### src/rtl/game_pkg.sv
// Shared constants and the deal sequencer state encoding used across the game control blocks.
package game_pkg;

    localparam int CARD_NUM    = 106;
    localparam int IDX_W       = 7;
    localparam int CNT_W       = 4;
    localparam int INVALID_IDX = 110;
    localparam int HAND_DEAL   = 14;

    typedef enum logic [2:0] {
        IDLE,
        REQ,
        WAIT,
        COMMIT,
        FIN
    } deal_state_e;

endpackage

### src/rtl/deal_cards.sv
// Deck owner and draw sequencer: requests one card at a time from draw_once and moves it deck -> hand.
// Optional build macro DEAL_CHECK_EN rejects out-of-range or already-dealt indices and redraws.
module deal_cards
    import game_pkg::*;
(
    input  logic                clk,
    input  logic                rst,
    input  logic                interboard_rst,
    input  logic                deal_start,
    input  logic [CNT_W-1:0]    deal_cnt,
    input  logic                draw_ready,
    input  logic                draw_done,
    input  logic [IDX_W-1:0]    drawn_card_idx,
    output logic                draw_one,
    output logic [CARD_NUM-1:0] available_card,
    output logic [CARD_NUM-1:0] hand_card,
    output logic [IDX_W-1:0]    deck_left,
    output logic                card_valid,
    output logic [IDX_W-1:0]    card_idx,
    output logic                busy,
    output logic                deal_done,
    output logic                deck_empty
);

    deal_state_e         r_state;
    logic [CNT_W-1:0]    r_remain;
    logic [IDX_W-1:0]    r_drawn_idx;
    logic [CARD_NUM-1:0] r_avail;
    logic [CARD_NUM-1:0] r_hand;
    logic [IDX_W-1:0]    r_deck_left;
    logic                r_draw_one;
    logic                r_card_valid;
    logic [IDX_W-1:0]    r_card_idx;
    logic                r_deal_done;
    logic                r_deck_empty;

    logic                w_in_range;
    logic                w_accept;
    logic [CNT_W-1:0]    w_remain_next;

    assign w_in_range    = (r_drawn_idx < IDX_W'(CARD_NUM));
    assign w_remain_next = r_remain - 1'b1;

`ifdef DEAL_CHECK_EN
    logic [7:0] r_err_cnt;
    // A card may only be committed if it is a real tile that is still in the deck.
    assign w_accept = w_in_range && r_avail[r_drawn_idx];
`else
    assign w_accept = 1'b1;
`endif

    // NOTE: the bitmaps are plain flops, not a RAM, so they take the async reset like any other state.
    always_ff @(posedge clk or negedge rst) begin
        if (!rst) begin
            r_state      <= IDLE;
            r_remain     <= '0;
            r_drawn_idx  <= IDX_W'(INVALID_IDX);
            r_avail      <= '1;
            r_hand       <= '0;
            r_deck_left  <= IDX_W'(CARD_NUM);
            r_draw_one   <= 1'b0;
            r_card_valid <= 1'b0;
            r_card_idx   <= '0;
            r_deal_done  <= 1'b0;
            r_deck_empty <= 1'b0;
`ifdef DEAL_CHECK_EN
            r_err_cnt    <= '0;
`endif
        end else if (interboard_rst) begin
            r_state      <= IDLE;
            r_remain     <= '0;
            r_drawn_idx  <= IDX_W'(INVALID_IDX);
            r_avail      <= '1;
            r_hand       <= '0;
            r_deck_left  <= IDX_W'(CARD_NUM);
            r_draw_one   <= 1'b0;
            r_card_valid <= 1'b0;
            r_card_idx   <= '0;
            r_deal_done  <= 1'b0;
            r_deck_empty <= 1'b0;
`ifdef DEAL_CHECK_EN
            r_err_cnt    <= '0;
`endif
        end else begin
            // NOTE: pulses default low here so every branch below only has to raise them.
            r_draw_one   <= 1'b0;
            r_card_valid <= 1'b0;
            r_deal_done  <= 1'b0;
            case (r_state)
                IDLE: begin
                    if (deal_start) begin
                        r_remain     <= deal_cnt;
                        r_deck_empty <= 1'b0;
                        r_state      <= (deal_cnt == '0) ? FIN : REQ;
                    end
                end
                REQ: begin
                    // draw_once divides by deck_left, so an empty deck must never be requested.
                    if (r_deck_left == '0) begin
                        r_deck_empty <= 1'b1;
                        r_state      <= FIN;
                    end else if (draw_ready) begin
                        r_draw_one <= 1'b1;
                        r_state    <= WAIT;
                    end
                end
                WAIT: begin
                    if (draw_done) begin
                        r_drawn_idx <= drawn_card_idx;
                        r_state     <= COMMIT;
                    end
                end
                COMMIT: begin
                    if (w_accept) begin
                        if (w_in_range) begin
                            r_avail[r_drawn_idx] <= 1'b0;
                            r_hand[r_drawn_idx]  <= 1'b1;
                        end
                        r_deck_left  <= r_deck_left - 1'b1;
                        r_remain     <= w_remain_next;
                        r_card_valid <= 1'b1;
                        r_card_idx   <= r_drawn_idx;
                        r_state      <= (w_remain_next == '0) ? FIN : REQ;
                    end else begin
`ifdef DEAL_CHECK_EN
                        r_err_cnt <= r_err_cnt + 1'b1;
`endif
                        r_state   <= REQ;
                    end
                end
                FIN: begin
                    r_deal_done <= 1'b1;
                    r_state     <= IDLE;
                end
                default: r_state <= IDLE;
            endcase
        end
    end

    assign draw_one       = r_draw_one;
    assign available_card = r_avail;
    assign hand_card      = r_hand;
    assign deck_left      = r_deck_left;
    assign card_valid     = r_card_valid;
    assign card_idx       = r_card_idx;
    assign busy           = (r_state != IDLE);
    assign deal_done      = r_deal_done;
    assign deck_empty     = r_deck_empty;

endmodule

### config.mk
export PLATFORM = asap7
export DESIGN_NAME = deal_cards
export DESIGN_NICKNAME = d
export VERILOG_FILES = /design/src/rtl/game_pkg.sv /design/src/rtl/deal_cards.sv
export SDC_FILE = /design/constraint.sdc
export NUM_CORES = 1
export LEC_CHECK = 0
export ABC_AREA = 1
export BUFFER_PORTS_ARGS = -buffer_cell BUFx2_ASAP7_75t_R
export CORE_MARGIN = 1.5
export CORE_UTILIZATION = 25
export CORNER = TC
export CTS_CLUSTER_DIAMETER = 25
export DETAILED_ROUTE_END_ITERATION = 8
export PLACE_DENSITY_LB_ADDON = 0.2
export SLEW_MARGIN = 20
export SYNTH_ARGS = -nofsm -noshare
export SYNTH_HDL_FRONTEND = slang
export SYNTH_SLANG_ARGS = --single-unit
export TNS_END_PERCENT = 1
### constraint.sdc
# times in ps, capacitances in fF
create_clock -name clk -period 376 [get_ports clk]
set_clock_uncertainty 15 [all_clocks]
set_input_delay 18.8 -clock clk [delete_from_list [all_inputs] [get_ports clk]]
set_output_delay 18.8 -clock clk [all_outputs]
set_load 1 [all_outputs]
Yosys cells after proc, flatten, opt, wreduce, memory -nomap -nowiden
Index checks and enable logic that the tools add are counted.
Word-level totals
  output and inout port bits: 231
  bits of input ports: 17
  bits in registers: 244
  word-level logic and storage cells: 82
Operators by class
  reduce and logical (&&, ||, !) cells: 17
  equality and inequality tests: 8
  order comparisons: 3
  bitwise operators: 3
  muxes and demuxes: 38
  add/sub/neg operators: 2
Operators with widths (number)
  2-to-1 mux 106 bit: 6
  bitwise AND 106 bit: 1
  inverter 106 bit: 1
  OR 106 bit: 1
  2-to-1 mux 7 bit: 7
  2-to-1 mux 3 bit: 7
  2-to-1 mux 1 bit: 12
  one-hot mux 3 bit (4 select lines): 1
  inequality test 3 bit (second input constant): 3
  nonzero test 3 bit: 3
  logical NOT 4 bit: 2
  less-than comparator 7 x 8 -> 1 bit (second input constant): 1
  2-to-1 mux 4 bit: 2
  one-hot mux 4 bit (2 select lines): 1
  nonzero test 2 bit: 4
  demux 1 bit (select 7 bit): 1
  greater-or-equal comparator 7 x 1 -> 1 bit (second input constant): 1
  logical NOT 7 bit: 1
  less-than comparator 7 bit (second input constant): 1
  subtractor 7 x 1 -> 7 bit (second input constant): 1
  equality test 3 x 2 -> 1 bit (second input constant): 2
  AND reduction 2 bit: 3
  AND reduction 3 bit: 2
  inequality test 4 bit (second input constant): 1
  other kinds (6): 6

Longest topological paths before layout
Gate-level depths: netlist (run 1).
  depth in word-level cells: 9
  depth in mapped cells: 10

Least setup slack after synthesis (run 1)
OpenSTA, ideal clock, no wires.
  path kind: reg2reg
  from: register r_drawn_idx[0]
  to: register r_hand[97], in the netlist hand_card[97]
  setup time: 26.7 ps
  arrival: 244.9 ps
  path buffers: 2
  path slack: 89.4 ps
  required time: 334.3 ps
  cell stages (with the launch flop): 9
  cell sequence: DFFASRHQNx1 > INVx1 > AND3x1 > BUFx2 > BUFx3 > NAND2x1 > NAND2x1 > NAND2x1 > OAI21x1
Between the ends
  longest elaborated chain between the ends: 8
  elaborated cells between the ends (all ways): 12
  those cells by class: 3 x order compare; 5 x mux; 1 x bitwise; 3 x reduce/logical
Ends and longest elaborated chain
  start, declared: line deal_cards.sv:27  | logic [IDX_W-1:0] r_drawn_idx;
  start signal, assigned: line deal_cards.sv:57  | r_drawn_idx <= IDX_W'(INVALID_IDX);
  start signal, assigned: line deal_cards.sv:72  | r_drawn_idx <= IDX_W'(INVALID_IDX);
  start signal, assigned: line deal_cards.sv:109  | r_drawn_idx <= drawn_card_idx;
  less-than comparator 7 x 8 -> 1 bit (implied by the code) / greater-or-equal comparator 7 x 1 -> 1 bit (equally long branches): line deal_cards.sv:117  | r_hand[r_drawn_idx] <= 1'b1;
  logical AND 1 bit (implied by the code): line deal_cards.sv:117
  2-to-1 mux 1 bit (implied by the code): line deal_cards.sv:117
  demux 1 bit (select 7 bit): line deal_cards.sv:117
  OR 106 bit (no source line)
  2-to-1 mux 106 bit: line deal_cards.sv:115  | if (w_in_range) begin
  2-to-1 mux 106 bit: line deal_cards.sv:89  | case (r_state)
  2-to-1 mux 106 bit: line deal_cards.sv:69  | end else if (interboard_rst) begin
  end signal, assigned: line deal_cards.sv:59  | r_hand <= '0;
  end signal, assigned: line deal_cards.sv:74  | r_hand <= '0;
  end signal, assigned by index: line deal_cards.sv:117
  end, declared: line deal_cards.sv:29  | logic [CARD_NUM-1:0] r_hand;
Several ways; a longest one is shown, not always the timed one. The select of a mux whose other input is x is not followed.
A chain may end at the register's enable or synchronous reset.

Worst setup path in the final report (run 1)
  from: register r_drawn_idx[4]
  to: register r_hand[98], in the netlist hand_card[98]
The elaborated chain is that of the path after synthesis.

==> results of run 1 <==
-- final timing paths --
path / endpoint / slack [ps] / startpoint
hold reg to reg: deck_empty$_DFFE_PN0P_ / 42 / deck_empty$_DFFE_PN0P_
setup reg to reg: hand_card[98]$_DFFE_PN0P_ / 45 / r_drawn_idx[4]$_DFFE_PN0P_
min in group asynchronous: hand_card[64]$_DFFE_PN0P_ / 9 / rst
setup / recovery: hand_card[98]$_DFFE_PN0P_ / 45 / r_drawn_idx[4]$_DFFE_PN0P_
max in group asynchronous: available_card[73]$_DFFE_PN1P_ / 178 / rst
hold / removal: r_remain[3]$_DFFE_PN0P_ / 9 / deal_cnt[3]
-- sequential cells by signal, indices dropped and copies added, names as in the netlist --
signal,count
available_card,106
card_idx,7
card_valid,1
deal_done,1
deck_empty,1
deck_left,7
draw_one,1
hand_card,106
r_drawn_idx,7
r_remain,4
r_state,3
-- cells in the mapped netlist, types with 4 or more instances --
cell type,instances
OAI21x1,277
BUFx12f,11
NOR2x2,4
AOI21x1,121
AO22x1,7
BUFx3,29
NAND2x1,337
NOR2x1,50
AO21x1,20
NAND3x1,5
AND3x1,13
NAND2x2,101
BUFx6f,9
INVx1,309
DFFASRHQNx1,244
BUFx2,38
-- power groups by stage --
| stage | clock [µW] | combinational (µW) | sequential (µW) |
|---|---|---|---|
| 2_1_floorplan | 0 | 966 | 929 |
| 3_3_place_gp | 0 | 1280 | 936 |
| 3_5_place_dp | 0 | 1300 | 936 |
| 4_1_cts | 675 | 1320 | 922 |
| 5_1_grt | 698 | 1380 | 929 |
| 6_report | 660 | 1290 | 921 |
-- worst max-delay path: cells and delay by family, from the launching register on --
kind            cells  cell delay (ps)
buf+inv             2               89
flops               1               79
compound gates      2               36
simple gates        3               62
-- per-stage QoR --
stage / cells / total power, µW / setup slack, ps
finish: 2442 / 2880 / 44.6
global route: 2442 / 3010 / 26.7
CTS: 2441 / 2920 / 49.2
detailed placement: 2333 / 2230 / 48.9
global placement: 2333 / 2220 / 48.1
floorplan: 1839 / 1890 / 89.4
-- per-layer routing --
layer / up-vias / global-route usage, %
M4: 160 / 1.85
M6: 0 / 0
M1: 5743 / -
M3: 572 / 13.9
M7: - / 0
M2: 8959 / 16.1
M5: 0 / 1.14
-- repair_timing --
action                     in CTS  in global routing
hold endpoints to repair      272                  0
setup endpoints to repair       0                  0
hold buffers                   76                  0
-- logic make-up after synthesis --
| group | after synthesis | synth area share [%] |
|---|---|---|
| other | 1 | 0.0201 |
| AOI/OAI and AO/OA | 429 | 22.8 |
| and+or+nand+nor | 519 | 23.8 |
| buffers and inverters | 400 | 10.7 |
| DFF | 244 | 42.4 |
| xor gates and xnor gates | 3 | 0.221 |
-- layout make-up --
cell class | count | area, µm²
tie cells | 244 | 10.7
well taps | 271 | 7.90
clock buffers | 22 | 5.88
repair buffers | 388 | 31.6
inverters | 312 | 13.8
multi-input cells | 951 | 102
flip-flops and latches | 244 | 92.5
clock inverters | 10 | 0.889
fillers | 4178 | 594
==> impl_metrics.py, run 1 <==
metrics = {
    "finish": {
        "final_area_um2": 265,
        "drive_above_1_share_pct": 24.6,
        "area_growth_pct": 21.7,
        "antenna_cells": 0,
        "final_cell_mix": "NAND2x1, BUFx2, INVx1",
        "final_common_cell": "NAND2x1",
        "nNetsFinal": 2176,
        "final_util_pct": 30.9,
    },
    "timing": {
        "fin_crit_sh_pct": 88.1,
        "holdWs_ps": 8.77,
        "max_freq_ghz": 3.02,
        "relSlewSlack_pct": 33.8,
        "setup_viol": 0,
        "finalMaxSlewViolations": 0,
        "final.min_clock_period_ps": 331,
        "rsz0062_at_grt": "no",
        "hold_viol": 0,
        "fin_setup_tns_ps": 0,
        "tightestPinTransition_ps": 212,
    },
    "die": {
        "dieArea_um2": 1060,
        "fp.dieH_um": 32.5,
        "row_count": 108,
        "ioPinCount": 248,
        "die_w_um": 32.5,
        "coreArea_um2": 860,
        "initial_core_util_pct": 25.4,
    },
    "yosys": {
        "yosys.area.top_type": "DFFASRHQNx1",
        "synth_warnings": 1,
        "synth_top_area_share_pct": 42.4,
        "syn_area_um2": 218,
        "yosys-top-cells-area": "DFFASRHQNx1, OAI21x1, NAND2x1",
        "syn_inst": 1596,
        "synth_top_flop_cell": "DFFASRHQNx1",
        "synth.distinct_cells": 30,
        "yosysSeqAreaShare_pct": 42.4,
        "ys_ff_latch": 244,
        "async_reset_ff_share_pct": 100,
        "syn_area_per_cell_um2": 0.137,
    },
    "setup_path": {
        "slowest_stage": "DFFASRHQNx1",
        "cp.required_ps": 426,
        "cp.arrival_ps": 382,
        "startpoint_type": "register",
        "path_class": "register to register",
        "cp_max_fo": 33,
        "cp_cell_sequence": "NAND2x1, NAND3x1, OAI21x1, BUFx10, BUFx10, NAND2x1, OAI21x1",
        "worst_path_largest_cell_delay_ps": 79,
        "r2r_cells": 7,
        "end_kind": "register",
    },
    "detailed_routing": {
        "m2Wirelength_um": 2550,
        "drt-total-wl_um": 6070,
        "drcViolationCount": 0,
        "wl_m4_um": 401,
        "drtPass1Iterations": 4,
        "detail-route-antenna-nets": 0,
        "maxUsedRoutingLayer": "M5",
        "drt_iter0_drc": 172,
        "viasPerCell": 6.32,
        "dr_wl_m3_um": 2970,
        "vias": 15400,
        "detail_route.wl_per_cell_um": 2.49,
    },
    "global_routing": {
        "overflow": 0,
        "grt_start_max_net_pins": 89,
        "grt_use_total_pct": 6.81,
        "grt_pass1_wl_um": 9000,
        "first_global_vias": 14400,
    },
    "place": {
        "io_buffer_count": 247,
        "gpl.final_weighted_congestion": 0.541,
        "dp_hpwl_um": 4310,
        "placed_area_um2": 253,
    },
    "power_and_ir_drop": {
        "internal_power_uw": 1650,
        "p_switching_uw": 1220,
        "p_sw_share_pct": 42.5,
        "p_clk_share_pct": 23.0,
        "p_per_area_nw_per_um2": 10800,
        "share_seq_of_total_power_pct": 32.0,
        "power_frac_comb_pct": 45.0,
        "p_leak_uw": 0.198,
        "ir_drop_v": 0.00290,
    },
    "worst_hold_path": {
        "hold_class": "input pin to register",
        "whs_path_depth": 8,
    },
    "clock_tree": {
        "cts_setup_buffers": 0,
        "clock_sinks": 244,
        "cts_tree": "done",
        "root_buffer": "BUFx8",
        "clk_pin_slew_ps": 15,
        "clock_latency_ps": 88,
        "htree_levels": 1,
        "numCtsBuffers": 18,
        "cts_buffer_depth": 3,
    },
    "status": {
        "status": "completed",
    },
    "job": {
        "cap_violations": 0,
    },
}
Power figures use the tool's default switching activity.
==> inputs of run 2 (changes only) <==
--- a/config.mk
+++ b/config.mk
@@ -12,6 +12,7 @@
 export CORNER = TC
 export CTS_CLUSTER_DIAMETER = 25
 export DETAILED_ROUTE_END_ITERATION = 8
+export MAX_ROUTING_LAYER = M5
 export PLACE_DENSITY_LB_ADDON = 0.2
 export SLEW_MARGIN = 20
 export SYNTH_ARGS = -nofsm -noshare
==> impl_metrics.py, run 2 (synthesized netlist as in run 1, its figures left out) <==
metrics = {
    "place": {
        "placed_area_um2": 252,
        "dp_hpwl_um": 4310,
        "io_buffer_count": 247,
        "gpl.final_weighted_congestion": 0.568,
    },
    "setup_path": {
        "cp_cell_sequence": "OAI21x1, OAI21x1, BUFx6f, BUFx10, NAND2x1, OAI21x1",
        "cp.arrival_ps": 415,
        "cp_max_fo": 62,
        "slowest_stage": "DFFASRHQNx1",
        "worst_path_largest_cell_delay_ps": 87,
        "end_kind": "register",
        "cp.required_ps": 436,
        "path_class": "register to register",
        "path_common_cell": "OAI21x1",
        "startpoint_type": "register",
    },
    "global_routing": {
        "grt_pass1_wl_um": 8860,
        "first_global_vias": 14000,
        "overflow": 0,
        "grt_use_total_pct": 8.74,
        "grt_start_max_net_pins": 87,
    },
    "timing": {
        "relSlewSlack_pct": 32.7,
        "rsz0062_at_grt": "no",
        "hold_viol": 0,
        "finalMaxSlewViolations": 0,
        "tightestPinTransition_ps": 215,
        "fin_crit_sh_pct": 94.3,
        "holdWs_ps": 8.52,
        "setup_viol": 0,
        "max_freq_ghz": 2.82,
        "fin_setup_tns_ps": 0,
        "final.min_clock_period_ps": 355,
    },
    "finish": {
        "multi_input_area_um2": 102,
        "nNetsFinal": 2167,
        "final_area_um2": 265,
        "drive_above_1_share_pct": 24.3,
        "final_cell_mix": "NAND2x1, BUFx2, INVx1",
        "final_util_pct": 30.9,
        "antenna_cells": 0,
        "nFillCells": 4073,
        "area_growth_pct": 21.7,
        "final_common_cell": "NAND2x1",
        "seq_area_um2": 92.5,
    },
    "power_and_ir_drop": {
        "ir_drop_v": 0.00342,
        "p_leak_uw": 0.198,
        "p_per_area_nw_per_um2": 10900,
    },
    "die": {
        "initial_core_util_pct": 25.4,
        "dieArea_um2": 1060,
        "ioPinCount": 248,
        "row_count": 108,
        "die_w_um": 32.5,
        "coreArea_um2": 860,
        "fp.dieH_um": 32.5,
    },
    "clock_tree": {
        "postCtsHoldBufs": 72,
        "numCtsBuffers": 17,
        "root_buffer": "BUFx8",
        "cts_setup_buffers": 0,
        "cts_resized": 0,
        "cts_tree": "done",
        "cts_buffer_depth": 3,
        "clock_latency_ps": 88,
        "htree_levels": 1,
        "clk_pin_slew_ps": 16,
        "clock_sinks": 244,
    },
    "detailed_routing": {
        "vias": 15500,
        "detail_route.wl_per_cell_um": 2.47,
        "drt-total-wl_um": 6020,
        "viasPerCell": 6.38,
        "drtPass1Iterations": 4,
        "detail-route-antenna-nets": 0,
        "drcViolationCount": 0,
        "drt_iter0_drc": 218,
    },
    "worst_hold_path": {
        "hold_class": "input pin to register",
    },
    "status": {
        "status": "completed",
    },
    "job": {
        "cap_violations": 0,
    },
}
==> run 2: cell types whose count changed in the layout (fill, tap and decap cells not counted), sizes merged <==
cell     previous run  this run
CKINVDC             0         1
INV               322       313
BUF               410       407
==> run 2: final timing paths <==
kind	endpoint	cells past startpoint	startpoint	slack, ps
worst min-delay path	r_remain[2]$_DFFE_PN0P_	8	deal_start	9
min in group asynchronous	hand_card[102]$_DFFE_PN0P_	5	rst	12
max in group asynchronous	available_card[32]$_DFFE_PN1P_	6	rst	157
worst max register to register	hand_card[81]$_DFFE_PN0P_	6	r_state[0]$_DFFE_PN0P_	21
worst max-delay path	hand_card[81]$_DFFE_PN0P_	6	r_state[0]$_DFFE_PN0P_	21
worst min register to register	deck_empty$_DFFE_PN0P_	1	deck_empty$_DFFE_PN0P_	42
==> run 2: critical path: cells and delay by family (launching register included) <==
| family | cells | cell delay, ps |
|---|---|---|
| AO/OA/AOI/OAI | 3 | 83 |
| buffers and inverters | 2 | 71 |
| flip-flops | 1 | 87 |
| AND/OR/NAND/NOR | 1 | 39 |
==> run 2: stage by stage <==
| step | std cells | total power [µW] | worst slack (ps) |
|---|---|---|---|
| 2_1_floorplan | 1839 | 1890 | 89.4 |
| 3_3_place_gp | 2327 | 2210 | 51.9 |
| 3_5_place_dp | 2327 | 2220 | 47.6 |
| 4_1_cts | 2428 | 2920 | 44.9 |
| 5_1_grt | 2431 | 3020 | 19.4 |
| 6_report | 2431 | 2880 | 21.4 |
==> run 2: power by group <==
group / total [µW] / switching (µW) / internal, µW
registers: 923 / 63.8 / 859
clock network: 676 / 301 / 375
logic: 1280 / 835 / 450
total: 2880 / 1200 / 1680
==> run 2: area by class of cell <==
type | count | area share (%)
multi-input cells | 951 | 38.5
flip-flops and latches | 244 | 34.9
repair buffers | 380 | 11.8
inverters | 312 | 5.19
tie cells | 244 | 4.02
well taps | 271 | 2.98
clock buffers | 27 | 2.54
clock inverters | 2 | 0.148
==> run 2: layer usage <==
layer | track usage, % | vias to the layer above | wire length [µm]
M7 | - | - | 0
M6 | - | 0 | 0
M5 | 1.55 | 0 | 214
M4 | 2.05 | 167 | 449
M3 | 13.4 | 653 | 2870
M2 | 15.8 | 8957 | 2480
M1 | - | 5723 | -
==> inputs of run 3 (changes only) <==
--- a/config.mk
+++ b/config.mk
@@ -10,6 +10,7 @@
 export CORE_MARGIN = 1.5
 export CORE_UTILIZATION = 25
 export CORNER = TC
+export CTS_BUF_LIST = BUFx2_ASAP7_75t_R
 export CTS_CLUSTER_DIAMETER = 25
 export DETAILED_ROUTE_END_ITERATION = 8
 export MAX_ROUTING_LAYER = M5
==> impl_metrics.py, run 3 (synthesized netlist as in run 1, its figures left out) <==
metrics = {
    "status": {
        "status": "completed",
    },
    "power_and_ir_drop": {
        "p_per_area_nw_per_um2": 10200,
        "finalPower_uw": 2710,
        "p_leak_uw": 0.195,
        "ir_drop_v": 0.00205,
    },
    "detailed_routing": {
        "viasPerCell": 6.31,
        "vias": 15900,
        "detail-route-antenna-nets": 0,
        "detail_route.wl_per_cell_um": 2.44,
        "drcViolationCount": 0,
        "drtPass1Iterations": 4,
        "drt-total-wl_um": 6140,
        "drt_iter0_drc": 180,
    },
    "job": {
        "cap_violations": 0,
    },
    "clock_tree": {
        "cts_tree": "done",
        "htree_levels": 2,
        "cts_resized": 0,
        "clock_latency_ps": 108,
        "numCtsBuffers": 51,
        "cts_setup_buffers": 0,
        "clk_pin_slew_ps": 24,
        "postCtsHoldBufs": 104,
        "cts_buffer_depth": 3,
        "root_buffer": "BUFx2",
        "clock_sinks": 244,
    },
    "timing": {
        "layout_setup_ws_ps": 15.5,
        "holdWs_ps": 18.2,
        "setup_viol": 0,
        "fin_crit_sh_pct": 95.9,
        "relSlewSlack_pct": 26.2,
        "finalMaxSlewViolations": 0,
        "rsz0062_at_grt": "no",
        "fin_setup_tns_ps": 0,
        "hold_viol": 0,
        "tightestPinTransition_ps": 236,
        "final.min_clock_period_ps": 360,
        "max_freq_ghz": 2.77,
    },
    "finish": {
        "nNetsFinal": 2236,
        "final_cell_mix": "BUFx2, NAND2x1, INVx1",
        "drive_above_1_share_pct": 27.1,
        "area_growth_pct": 22.1,
        "final_common_cell": "BUFx2",
        "antenna_cells": 0,
    },
    "place": {
        "pre_cts_ws_ps": 47.6,
        "dp_hpwl_um": 4310,
        "gpl.final_weighted_congestion": 0.568,
        "io_buffer_count": 247,
    },
    "setup_path": {
        "cp.required_ps": 454,
        "cp_max_fo": 62,
        "path_class": "register to register",
        "cp.arrival_ps": 439,
        "end_kind": "register",
        "startpoint_type": "register",
    },
    "die": {
        "row_count": 108,
        "die_w_um": 32.5,
        "initial_core_util_pct": 25.4,
        "dieArea_um2": 1060,
        "fp.dieH_um": 32.5,
        "coreArea_um2": 860,
        "ioPinCount": 248,
    },
    "worst_hold_path": {
        "hold_class": "input pin to register",
    },
    "global_routing": {
        "grt_start_max_net_pins": 87,
        "grt_pass1_wl_um": 9040,
        "overflow": 0,
        "first_global_vias": 14500,
        "grt_use_total_pct": 8.98,
    },
}
run 3: changes by cell type in the layout (fill, tap and decap cells not counted):
cell | before | now
INVx2 | 1 | 7
CKINVDCx5p33 | 1 | 0
BUFx16f | 14 | 0
INVx3 | 2 | 3
BUFx10 | 13 | 7
BUFx2 | 319 | 421
BUFx8 | 6 | 1
run 3: worst max-delay path: stages, from the launching register on:
cell	delay, ps
DFFASRHQNx1	89
OAI21x1	41
OAI21x1	26
BUFx6f	28
BUFx10	41
NAND2x1	40
OAI21x1	16
run 3: final timing paths:
| path | start | end | slack [ps] | cells after the start |
|---|---|---|---|---|
| worst max-delay path | r_state[0]$_DFFE_PN0P_ | hand_card[81]$_DFFE_PN0P_ | 16 | 6 |
| worst min-delay path | drawn_card_idx[3] | r_drawn_idx[3]$_DFFE_PN1P_ | 18 | 9 |
| worst max register to register | r_state[0]$_DFFE_PN0P_ | hand_card[81]$_DFFE_PN0P_ | 16 | 6 |
| worst min register to register | deck_empty$_DFFE_PN0P_ | deck_empty$_DFFE_PN0P_ | 42 | 1 |
| max in group asynchronous | rst | available_card[79]$_DFFE_PN1P_ | 161 | 8 |
| min in group asynchronous | rst | available_card[102]$_DFFE_PN1P_ | 26 | 7 |
run 3: where the power goes:
group / internal (µW) / switching [µW] / total, µW
sequential: 855 / 63.8 / 919
combinational: 458 / 839 / 1300
clock: 186 / 303 / 490
run 3: area by class of cell:
class	count	area [µm²]
multi-input cells	951	102
inverters	312	13.8
repair buffers	415	33.7
tie cells	244	10.7
fillers	4139	593
flip-flops and latches	244	92.5
clock inverters	8	0.496
well taps	271	7.90
clock buffers	69	5.03
run 3: layer usage:
layer  global-route usage, %  wire length, µm  part of all wire, %  vias to the layer above
M1                         -                -                    -                     5875
M2                      15.7             2470                   40                     9083
M3                      13.6             2910                   47                      704
M4                      2.48              490                  8.0                      204
M5                      2.00              270                  4.4                        0
M6                         -                0                    0                        0
M7                         -                0                    0                        -
run 3: through the flow:
| stage | std cells | area [µm²] | utilization, % |
|---|---|---|---|
| floorplan | 1839 | 229 | - |
| global placement | 2327 | 252 | 29.3 |
| detailed placement | 2327 | 252 | 29.3 |
| CTS | 2508 | 265 | 30.8 |
| global route | 2514 | 266 | 31.0 |
| finish | 2514 | 266 | 31.0 |
